[src/rtl/traffic_cmd_deser.sv]
// Three-byte command frame deserialiser for the traffic_lights command input.
// Validates header sync/type, enforces an inter-byte idle timeout, counts errors.
module traffic_cmd_deser #(
  parameter logic [4:0]  SYNC        = 5'b10101,
  parameter int unsigned TIMEOUT_CLK = 2000
) (
  input  logic        clk_i,
  input  logic        srst_n_i,
  input  logic [7:0]  byte_data_i,
  input  logic        byte_valid_i,
  output logic        byte_ready_o,
  output logic [2:0]  cmd_type_o,
  output logic [15:0] cmd_data_o,
  output logic        cmd_valid_o,
  output logic        frame_err_o,
  output logic [7:0]  err_cnt_o
);

  localparam int unsigned IW = (TIMEOUT_CLK > 2) ? $clog2(TIMEOUT_CLK) : 1;
  localparam logic [IW-1:0] IDLE_MAX = IW'(TIMEOUT_CLK - 1);

  localparam logic [1:0] ST_HDR  = 2'd0;
  localparam logic [1:0] ST_DHI  = 2'd1;
  localparam logic [1:0] ST_DLO  = 2'd2;
  localparam logic [1:0] ST_EMIT = 2'd3;

  logic [1:0]    state_q, state_d;
  logic [2:0]    type_q, type_d;
  logic [7:0]    dhi_q, dhi_d;
  logic [IW-1:0] idle_q, idle_d;
  logic          ready_q, ready_d;
  logic          cmd_valid_q, cmd_valid_d;
  logic          frame_err_q, frame_err_d;
  logic [2:0]    cmd_type_q, cmd_type_d;
  logic [15:0]   cmd_data_q, cmd_data_d;
  logic [7:0]    err_cnt_q, err_cnt_d;

  logic          accept;
  logic [2:0]    hdr_type;
  logic [15:0]   frame_data;

  assign accept     = byte_valid_i & ready_q;
  assign hdr_type   = byte_data_i[2:0];
  assign frame_data = {dhi_q, byte_data_i};

  always_comb begin
    state_d     = state_q;
    type_d      = type_q;
    dhi_d       = dhi_q;
    idle_d      = idle_q;
    cmd_type_d  = cmd_type_q;
    cmd_data_d  = cmd_data_q;
    cmd_valid_d = 1'b0;
    frame_err_d = 1'b0;

    case (state_q)
      ST_HDR: begin
        idle_d = '0;
        if (accept) begin
          if (byte_data_i[7:3] == SYNC && hdr_type < 3'd6) begin
            type_d  = hdr_type;
            state_d = ST_DHI;
          end else begin
            frame_err_d = 1'b1;
          end
        end
      end
      ST_DHI, ST_DLO: begin
        if (accept) begin
          idle_d = '0;
          if (state_q == ST_DHI) begin
            dhi_d   = byte_data_i;
            state_d = ST_DLO;
          end else begin
            // Outcome is decided on the last byte so both strobes land in the EMIT cycle.
            state_d = ST_EMIT;
            if (type_q >= 3'd3 && frame_data == 16'd0) begin
              frame_err_d = 1'b1;
            end else begin
              cmd_valid_d = 1'b1;
              cmd_type_d  = type_q;
              cmd_data_d  = (type_q < 3'd3) ? 16'd0 : frame_data;
            end
          end
        end else if (idle_q == IDLE_MAX) begin
          idle_d      = '0;
          state_d     = ST_HDR;
          frame_err_d = 1'b1;
        end else begin
          idle_d = idle_q + IW'(1);
        end
      end
      ST_EMIT: begin
        idle_d  = '0;
        state_d = ST_HDR;
      end
      default: begin
        idle_d  = '0;
        state_d = ST_HDR;
      end
    endcase

    ready_d   = (state_d != ST_EMIT);
    err_cnt_d = (frame_err_d && err_cnt_q != 8'hFF) ? err_cnt_q + 8'd1 : err_cnt_q;
  end

  always_ff @(posedge clk_i) begin
    if (!srst_n_i) begin
      state_q     <= ST_HDR;
      type_q      <= '0;
      dhi_q       <= '0;
      idle_q      <= '0;
      ready_q     <= 1'b0;
      cmd_valid_q <= 1'b0;
      frame_err_q <= 1'b0;
      cmd_type_q  <= '0;
      cmd_data_q  <= '0;
      err_cnt_q   <= '0;
    end else begin
      state_q     <= state_d;
      type_q      <= type_d;
      dhi_q       <= dhi_d;
      idle_q      <= idle_d;
      ready_q     <= ready_d;
      cmd_valid_q <= cmd_valid_d;
      frame_err_q <= frame_err_d;
      cmd_type_q  <= cmd_type_d;
      cmd_data_q  <= cmd_data_d;
      err_cnt_q   <= err_cnt_d;
    end
  end

  assign byte_ready_o = ready_q;
  assign cmd_valid_o  = cmd_valid_q;
  assign frame_err_o  = frame_err_q;
  assign cmd_type_o   = cmd_type_q;
  assign cmd_data_o   = cmd_data_q;
  assign err_cnt_o    = err_cnt_q;

endmodule

[config.mk]
export PLATFORM = asap7
export DESIGN_NAME = traffic_cmd_deser
export DESIGN_NICKNAME = d
export VERILOG_FILES = /design/src/rtl/traffic_cmd_deser.sv
export SDC_FILE = /design/constraint.sdc
export NUM_CORES = 1
export LEC_CHECK = 0
export ABC_AREA = 1
export BUFFER_PORTS_ARGS = -buffer_cell BUFx3_ASAP7_75t_R
export CORE_ASPECT_RATIO = 0.5
export CORE_MARGIN = 2
export CORE_UTILIZATION = 45
export CORNER = BC
export CTS_CLUSTER_SIZE = 8
export DETAILED_ROUTE_END_ITERATION = 8
export GPL_TIMING_DRIVEN = 1
export PLACE_DENSITY = 0.66
export SYNTH_ARGS = -nofsm -noshare
export SYNTH_HDL_FRONTEND = slang
export SYNTH_SLANG_ARGS = --single-unit
[constraint.sdc]
# times in ps, capacitances in fF
create_clock -name clk_i -period 230 [get_ports clk_i]
set_input_delay 57.5 -clock clk_i [delete_from_list [all_inputs] [get_ports clk_i]]
set_output_delay 57.5 -clock clk_i [all_outputs]
set_load 1 [all_outputs]
# == Word-level counts from Yosys, hierarchy flattened ==
# Cells that the tools add are included.
# word_totals
regBits,54
output_inout_bits,30
elab_cells,57
# op_classes
addsub,2
order_cmp,3
eq_ne,7
muxes,18
bitwise_logic,6
reduce_logical,11
# ops
operator,count
2-to-1 mux 11 bit,2
one-hot mux 11 bit (2 select lines),1
logical NOT 16 bit,1
2-to-1 mux 16 bit,1
"adder 11 x 1 -> 11 bit, second input constant",1
"equality test 11 bit, second input constant",1
"adder 8 x 1 -> 8 bit, second input constant",1
2-to-1 mux 1 bit,8
2-to-1 mux 2 bit,4
"inequality test 8 bit, second input constant",1
one-hot mux 2 bit (3 select lines),1
AND reduction 3 bit,2
"equality test 5 bit, second input constant",1
NOT 1 bit,5
"equality test 2 bit, second input constant",2
AND reduction 4 bit,1
OR reduction 2 bit,2
OR reduction 4 bit,1
">= comparator 3 x 2 -> 1 bit, second input constant",1
logical AND 1 bit,3
"< comparator 3 x 2 -> 1 bit, second input constant",1
"< comparator 3 bit, second input constant",1
"equality test 2 x 1 -> 1 bit, second input constant",1
logical NOT 2 bit,1
other kinds (3),3

# == Longest topological paths before layout ==
# Gate-level depths: netlist of the first run.
# depth
depth_word,7
mapped_depth,10

# == Worst setup path after synthesis of the first run ==
# Ideal clock, no wire load.
# synth_path
kind,input to register
start,in byte_valid_i
end,"reg err_cnt_q[0], in the netlist err_cnt_o[0]"
setup_time_ps,13.8
arrival_ps,185.8
slack_ps,30.4
cell_stages,9
path_buffers,0
path_cell_list,INVx2 > NOR2x2 > NAND2x2 > NAND2x2 > INVx1 > OAI21x1 > OAI21x1 > NAND3x1 > AOI21x1
# synth_between
elab_chain_len,4
# synth_lines
element,line_no,source
"start, declared",10,"input logic byte_valid_i,"
bitwise AND 1 bit *,42,assign accept = byte_valid_i & ready_q;
2-to-1 mux 1 bit (on tied branches),"69, 59",
one-hot mux 1 bit (2 select lines) *,56,case (state_q)
logical AND 1 bit *,104,err_cnt_d = (frame_err_d && err_cnt_q != 8'hFF) ? err_cnt_q + 8'd1 : err_cnt_q;
"end signal, assigned",129,err_cnt_q <= err_cnt_d;
"end, declared",36,"logic [7:0] err_cnt_q, err_cnt_d;"
# Every way passes the cells marked *; elsewhere a longest branch is shown, timed or not.
# A chain may end at the register's enable or synchronous reset.

# == Worst setup path after layout of the first run ==
# layout_path
start,"reg err_cnt_q[0], in the netlist err_cnt_o[0]"
end,"reg err_cnt_q[3], in the netlist err_cnt_o[3]"
# layout_between
elab_chain_len,2
# layout_lines
element
branches (longest 2 deep; another with adder 8 x 1 -> 8 bit)
# Several ways; the timed one is not identified.

==> results.tsv, run 1 <==
metric	value	unit
reg2reg end	err_cnt_o[3]	
Setup CP Type	reg2reg	
Final nets	390	
synthesized netlist cell count	334	
Hold Crit Class	in2reg	
num rows	24	
hold depth	2	
RePlAce Congestion	0.546	
clock-pin slew reported for the worst setup and hold paths after clock tree synthesis	23	ps
R2R cell count	9	
fin crit share	0.886	
GRT Util Overall	0.0478	
# diodes	0	
wire length on M2	292	µm
core area	87.5	µm²
skew final	3.41	ps
DRT Pass-1 Iters	2	
Slew Limit Headroom	0.768	
global-route wire length before repair	1.17	mm
I/O Buffers	40	
Max VDD drop	0.00430	V
PnR worst setup slack	26.2	ps
Reg-to-Reg Start	err_cnt_o[0]	
DR WL/cell	1.66	µm
layout cell share with drive strength beyond 1	0.345	
reg2reg setup slack	26	ps
synth unique cells	23	
worst endpoint data arrival time	250	ps
RSZ-0062 raised after global routing	false	
hold_ws	33.3	ps
H-tree levels	2	
CTS Buf Count	5	
Slew Limit Fails	0	
TNS Setup	0	ps
fin crit period	204	ps
Clk Tree Root Cell	BUFx4	
hold endpoint	byte_ready_o	
Die X	17.6	µm
worst path cell trace	NOR2x2, NAND3x1, NOR2x2, NAND2x2, NOR2x2, NAND2x2, INVx5, OAI21x1, AOI21x1	
Cell Area, Synth	41.3	µm²
DRC	0	
power density over the cells	14200	nW/µm²
Avg Cell Area, Syn	0.124	µm²
Post-CTS Hold Buffers	0	
Starting Density	0.472	
CP Max Fanout	8	
HPWL Detailed	547	µm
Max Fclk	4.91	GHz
Worst-Margin Slew	74.4	ps
# Post-CTS Setup Buffers	0	
Req. time, crit path	276	ps
Max stage delay cell, worst path	DFFHQNx1	
CTS resizes	0	
element type at the critical path start	flop	
vias per std cell	6.22	
final setup violating endpoints	0	
Final Hold Viols	0	
most common cell after layout, fill and taps aside	INVx1	
CP Capture Type	flop	
M4 routed WL	44	µm
pre-CTS WS	13.2	ps
most frequent cells in the layout	57 x INVx1, 54 x DFFHQNx1, 44 x BUFx3, 37 x NOR2x1, 24 x AO21x1	
CTS tree	built	
Crit path top cell by count	NOR2x2	
initial DRC count	107	
pin count of the biggest net entering global routing	21	
io pins	41	
# fillers	467	
Worst-Skew Late Latency	45	ps
WL final	710	µm
CTS Sinks	54	
via count	2663	
Net Count, Synth	345	
M3 Routed Length	338	µm
Yosys Warn Count	1	
Hold Crit Start	srst_n_i	
Syn-to-layout area delta	14.6	%
die footprint	189	µm²
critical path's largest stage delay	55	ps
status	finished, final reports clean	
vias in the first global route	2574	
total of max-cap violations	0	
gr ovfl total	0	
final antenna-violating net count	0	
FF+latch count, synth	54	
die outline height	10.8	µm
clock buffer depth	2	
register area share after synthesis	0.381	
Static Leakage	30.9	nW
## synth_stat cells (all sizes together)
cell type,instances,area [µm²]
OA211,3,0.350
NOR3,3,0.481
INV,67,3.18
OA21,19,1.94
OAI21,17,1.98
AOI21,16,1.87
NOR2,45,4.40
DFFHQN,54,15.7
XOR2,6,0.962
AND3,8,0.700
AO21,25,2.20
AND2,23,2.01
BUF,7,0.656
NAND2,30,3.09
NAND3,11,1.76
## worst max-delay path by stage
stage / cells past startpoint / endpoint / startpoint
2_1_floorplan: 9 / err_cnt_o[0] / byte_valid_i
3_3_place_gp: 9 / err_cnt_o[7] / byte_data_i[1]
3_5_place_dp: 10 / err_cnt_o[1] / byte_valid_i
4_1_cts: 8 / idle_q[6] / idle_q[0]
5_1_grt: 8 / idle_q[6] / idle_q[0]
6_report: 9 / err_cnt_o[3] / err_cnt_o[0]
## per-layer routing
metal / track usage / share of wire
M7: 0 / 0
M6: 0 / 0
M5: 0.0161 / 0.049
M4: 0.0181 / 0.062
M3: 0.0979 / 0.48
M2: 0.0993 / 0.41
## metrics by stage
step           power [W]  instance area, µm²  cells   util
5_1_grt         0.000685                47.4    428  0.542
6_report        0.000671                47.4    428  0.542
3_3_place_gp    0.000417                46.1    420  0.527
4_1_cts         0.000673                47.4    428  0.542
2_1_floorplan   0.000403                41.3    334      -
3_5_place_dp    0.000417                46.1    420  0.527
## sequential cells by signal (all words and copies together) (netlist names)
signal	count
idle_q	11
err_cnt_o	8
cmd_type_o	3
byte_ready_o	1
cmd_valid_o	1
dhi_q	8
type_q	3
cmd_data_o	16
state_q	2
frame_err_o	1
## critical path, delay by kind of cell (launching register included)
family                 cells  cell delay (ps)
DFF                        1               55
AOI/OAI and AO/OA          2               25
buffers and inverters      1               15
and+or+nand+nor            6              104
## area by class of cell
cell class	instances	area, µm²	share of cell area
inverters	67	3.18	0.0671
flip-flops and latches	54	15.7	0.332
clock buffers	8	1.30	0.0274
repair buffers	45	3.99	0.0843
multi-input cells	206	21.8	0.459
well taps	48	1.40	0.0295
## logic make-up after synthesis
kind of cell,share of synthesized area
xor+xnor,0.0233
flops,0.381
compound gates,0.202
buf+inv,0.0928
simple gates,0.301
## report_power, final
group	leakage, nW	switching (W)	internal, W	total [W]
logic	20.9	0.0000295	0.0000182	0.0000477
clock network	1.15	0.000119	0.000150	0.000269
registers	8.89	0.00000198	0.000353	0.000355
total	30.9	0.000150	0.000521	0.000671
No activity file was read; power rests on OpenSTA's default activity.
==> run 2: changes to the inputs <==
Settings changed: REMOVE_ABC_BUFFERS from default to 1.
==> results.tsv, run 2 (synthesized netlist as in run 1, its figures left out) <==
metric	value	unit
status	finished, final reports clean	
TNS Setup	0	ps
HPWL Detailed	546	µm
Syn-to-layout area delta	13.9	%
pin count of the biggest net entering global routing	20	
reg2reg setup slack	27	ps
hold endpoint	byte_ready_o	
Final Hold Viols	0	
final setup violating endpoints	0	
total of max-cap violations	0	
Max Fclk	4.93	GHz
Sequential Area	15.7	µm²
H-tree levels	2	
clock-pin slew reported for the worst setup and hold paths after clock tree synthesis	21	ps
Final nets	391	
# fillers	473	
DRC	0	
layout cell share with drive strength beyond 1	0.346	
Seq pwr share	0.580	
die footprint	189	µm²
internal power	0.000469	W
clock buffer depth	2	
num rows	24	
element type at the critical path start	flop	
Setup CP Type	reg2reg	
global-route wire length before repair	1.16	mm
most common cell after layout, fill and taps aside	INVx1	
GRT Util Overall	0.0471	
# diodes	0	
I/O Buffers	40	
NetSw	0.000143	W
Die X	17.6	µm
Sw Share	0.233	
die outline height	10.8	µm
Max VDD drop	0.00301	V
Slew Limit Fails	0	
CTS Sinks	54	
io pins	41	
critical path's largest stage delay	55	ps
CP Max Fanout	8	
Slew Limit Headroom	0.766	
CTS resizes	0	
Req. time, crit path	275	ps
Worst-Skew Late Latency	44	ps
Crit path top cell by count	NOR2x2	
CP Capture Type	flop	
WL final	688	µm
CTS tree	built	
worst path cell trace	NOR2x2, NAND3x1, NOR2x2, NAND2x2, NOR2x2, NAND2x2, INVx5, OAI21x1, AOI21x1	
Starting Density	0.472	
RePlAce Congestion	0.553	
Gate power share	0.078	
total area of multi-input combinational cells	21.8	µm²
fin cells	429	
skew final	2.85	ps
Clock power frac	0.342	
Max stage delay cell, worst path	DFFHQNx1	
fin crit share	0.882	
gr ovfl total	0	
max reg flops	16	
Hold Crit Class	in2reg	
# Post-CTS Setup Buffers	0	
reg2reg end	err_cnt_o[1]	
DR WL/cell	1.60	µm
Post-CTS Hold Buffers	0	
Hold Crit Start	srst_n_i	
vias in the first global route	2565	
final antenna-violating net count	0	
placed instance count	421	
power density over the cells	13000	nW/µm²
CTS Buf Count	5	
via count	2578	
vias per std cell	6.01	
core area	87.5	µm²
fin crit period	203	ps
Static Leakage	30.6	nW
Reg-to-Reg Start	err_cnt_o[0]	
Clk Tree Root Cell	BUFx4	
hold depth	2	
most frequent cells in the layout	57 x INVx1, 54 x DFFHQNx1, 45 x BUFx3, 37 x NOR2x1, 24 x AO21x1	
RSZ-0062 raised after global routing	false	
initial DRC count	47	
DRT Pass-1 Iters	2	
Worst-Margin Slew	74.8	ps
worst endpoint data arrival time	248	ps
R2R cell count	9	
run 2: cell types whose count changed in the layout (fill, tap and decap cells not counted), sizes merged:
cell,delta
BUF,+1
run 2: worst max-delay path by stage:
stage	start	endpoint	slack, ps	depth (start not counted)
floorplan	type_q[2]	cmd_data_o[0]	11	6
global placement	byte_data_i[1]	err_cnt_o[7]	18	9
detailed placement	byte_valid_i	err_cnt_o[2]	15	10
CTS	err_cnt_o[0]	err_cnt_o[1]	27	9
global route	idle_q[0]	idle_q[6]	15	8
finish	err_cnt_o[0]	err_cnt_o[1]	27	9
run 2: power groups by stage:
stage | logic, W | registers [W] | clock network [W]
after detailed placement | 0.0000479 | 0.000369 | 0
after global placement | 0.0000476 | 0.000369 | 0
after CTS | 0.0000480 | 0.000355 | 0.000212
after floorplan | 0.0000309 | 0.000369 | 0
final | 0.0000476 | 0.000355 | 0.000209
after global routing | 0.0000498 | 0.000355 | 0.000223
run 2: layout make-up:
| cell class | instances | share of cell area |
|---|---|---|
| Inverter | 67 | 0.0675 |
| Tap cell | 48 | 0.0297 |
| Timing Repair Buffer | 46 | 0.0867 |
| Sequential cell | 54 | 0.334 |
| Multi-Input combinational cell | 206 | 0.462 |
| Clock buffer | 8 | 0.0198 |
run 2: through the flow:
| stage | worst slack (ps) | utilization | hold WS (ps) | instance area, µm² | power, W |
|---|---|---|---|---|---|
| finish | 27.2 | 0.538 | 34.4 | 47.1 | 0.000611 |
| global route | 15.0 | 0.538 | 33.0 | 47.1 | 0.000628 |
| CTS | 26.7 | 0.538 | 33.8 | 47.1 | 0.000615 |
| detailed placement | 15.3 | 0.528 | 46.3 | 46.2 | 0.000417 |
| global placement | 17.8 | 0.528 | 46.7 | 46.2 | 0.000417 |
| floorplan | 11.5 | - | 44.9 | 40.7 | 0.000400 |
run 2: critical path, delay by kind of cell (launching register included):
| family | cells | cell delay, ps |
|---|---|---|
| and+or+nand+nor | 6 | 104 |
| AOI/OAI and AO/OA | 2 | 25 |
| DFF | 1 | 55 |
| buffers and inverters | 1 | 16 |
run 2: per-layer routing:
layer,global-route usage,vias up,wire length [µm]
M4,0.0162,36,45
M6,0,0,0
M3,0.0946,98,323
M2,0.100,1320,289
M5,0.0175,0,30
M1,-,1124,-
M7,0,-,0
==> run 3: changes to the inputs <==
Settings changed: CELL_PAD_IN_SITES_DETAIL_PLACEMENT from default to 0, CELL_PAD_IN_SITES_GLOBAL_PLACEMENT from default to 1, PLACE_DENSITY 0.66 to default, PLACE_DENSITY_LB_ADDON from default to 0.1.
Clock period 230 ps to 225 ps, I/O delays scaled along.
==> results.tsv, run 3 (synthesized netlist as in run 1, its figures left out) <==
metric	value	unit
Syn-to-layout area delta	14.1	%
worst endpoint data arrival time	246	ps
CTS Sinks	54	
Worst-Skew Late Latency	44	ps
fin crit share	0.904	
via count	2624	
gr ovfl total	0	
Max VDD drop	0.00647	V
WL final	698	µm
CP Capture Type	flop	
Final Hold Viols	0	
die outline height	10.8	µm
fin util	0.539	
status	finished, final reports clean	
layout cell share with drive strength beyond 1	0.345	
critical path's largest stage delay	55	ps
CTS resizes	0	
vias per std cell	6.13	
most common cell after layout, fill and taps aside	INVx1	
Max stage delay cell, worst path	DFFHQNx1	
hold_ws	34.5	ps
final setup violating endpoints	0	
Crit path top cell by count	NOR2x2	
global-route wire length before repair	1.20	mm
RSZ-0062 raised after global routing	false	
io pins	41	
power density over the cells	13700	nW/µm²
die footprint	189	µm²
clock-pin slew reported for the worst setup and hold paths after clock tree synthesis	21	ps
TNS Setup	0	ps
Die X	17.6	µm
fin area	47.2	µm²
num rows	24	
DR WL/cell	1.63	µm
Slew Limit Fails	0	
Starting Density	0.472	
CTS Buf Count	5	
pin count of the biggest net entering global routing	21	
initial DRC count	48	
Clk Tree Root Cell	BUFx4	
element type at the critical path start	flop	
skew final	2.85	ps
Setup CP Type	reg2reg	
fin crit period	203	ps
DRC	0	
RePlAce Congestion	0.527	
most frequent cells in the layout	57 x INVx1, 54 x DFFHQNx1, 45 x BUFx3, 37 x NOR2x1, 24 x AO21x1	
HPWL Detailed	537	µm
Hold Crit Class	in2reg	
# diodes	0	
GRT Util Overall	0.0488	
core area	87.5	µm²
# Post-CTS Setup Buffers	0	
Static Leakage	30.7	nW
Tot Pwr	0.000647	W
Slew Limit Headroom	0.774	
clock buffer depth	2	
CP Max Fanout	8	
H-tree levels	2	
Final nets	391	
I/O Buffers	40	
Max Fclk	4.92	GHz
reg2reg setup slack	22	ps
Req. time, crit path	268	ps
Post-CTS Hold Buffers	0	
Worst-Margin Slew	72.2	ps
max reg flops	16	
CTS tree	built	
placed inst area	46.2	µm²
final antenna-violating net count	0	
DRT Pass-1 Iters	2	
total of max-cap violations	0	
worst path cell trace	NOR2x2, NAND3x1, NOR2x2, NAND2x2, NOR2x2, NAND2x2, INVx5, OAI21x1, AOI21x1	
vias in the first global route	2618	
==> run 3: layer usage <==
metal  routed length, µm  share of wire  global-route usage  vias up
M1                     -              -                   -     1123
M2                   318           0.46               0.114     1378
M3                   306           0.44              0.0893       92
M4                    51          0.073              0.0210       31
M5                    22          0.032              0.0130        0
M6                     0              0                   0        0
M7                     0              0                   0        -
==> run 3: critical path: cells and delay by family, from the launching register on <==
family | cells | cell delay (ps)
buf+inv | 1 | 15
compound gates | 2 | 23
simple gates | 6 | 104
flops | 1 | 55
==> run 3: final cells by class <==
class,instances,area [µm²]
multi-input combinational,206,21.8
timing repair buffer,46,4.08
inverter,67,3.18
fill,480,40.3
sequential,54,15.7
clock buffer,7,1.02
tap,48,1.40
==> run 3: final timing paths <==
path,start,endpoint,cells after the start
setup reg to reg,err_cnt_o[0],err_cnt_o[3],9
setup / recovery,err_cnt_o[0],err_cnt_o[3],9
hold / removal,srst_n_i,byte_ready_o,2
hold reg to reg,idle_q[0],idle_q[0],1
==> run 3: where the power goes <==
part / internal (W) / total (W) / switching, W
logic: 0.0000191 / 0.0000492 / 0.0000301
registers: 0.000360 / 0.000363 / 0.00000202
clock network: 0.000118 / 0.000235 / 0.000117
==> run 3: metrics by stage <==
stage	worst slack [ps]	std cells
floorplan	6.45	327
global placement	14.5	421
detailed placement	11.2	421
CTS	21.2	428
global route	12.8	428
finish	21.7	428
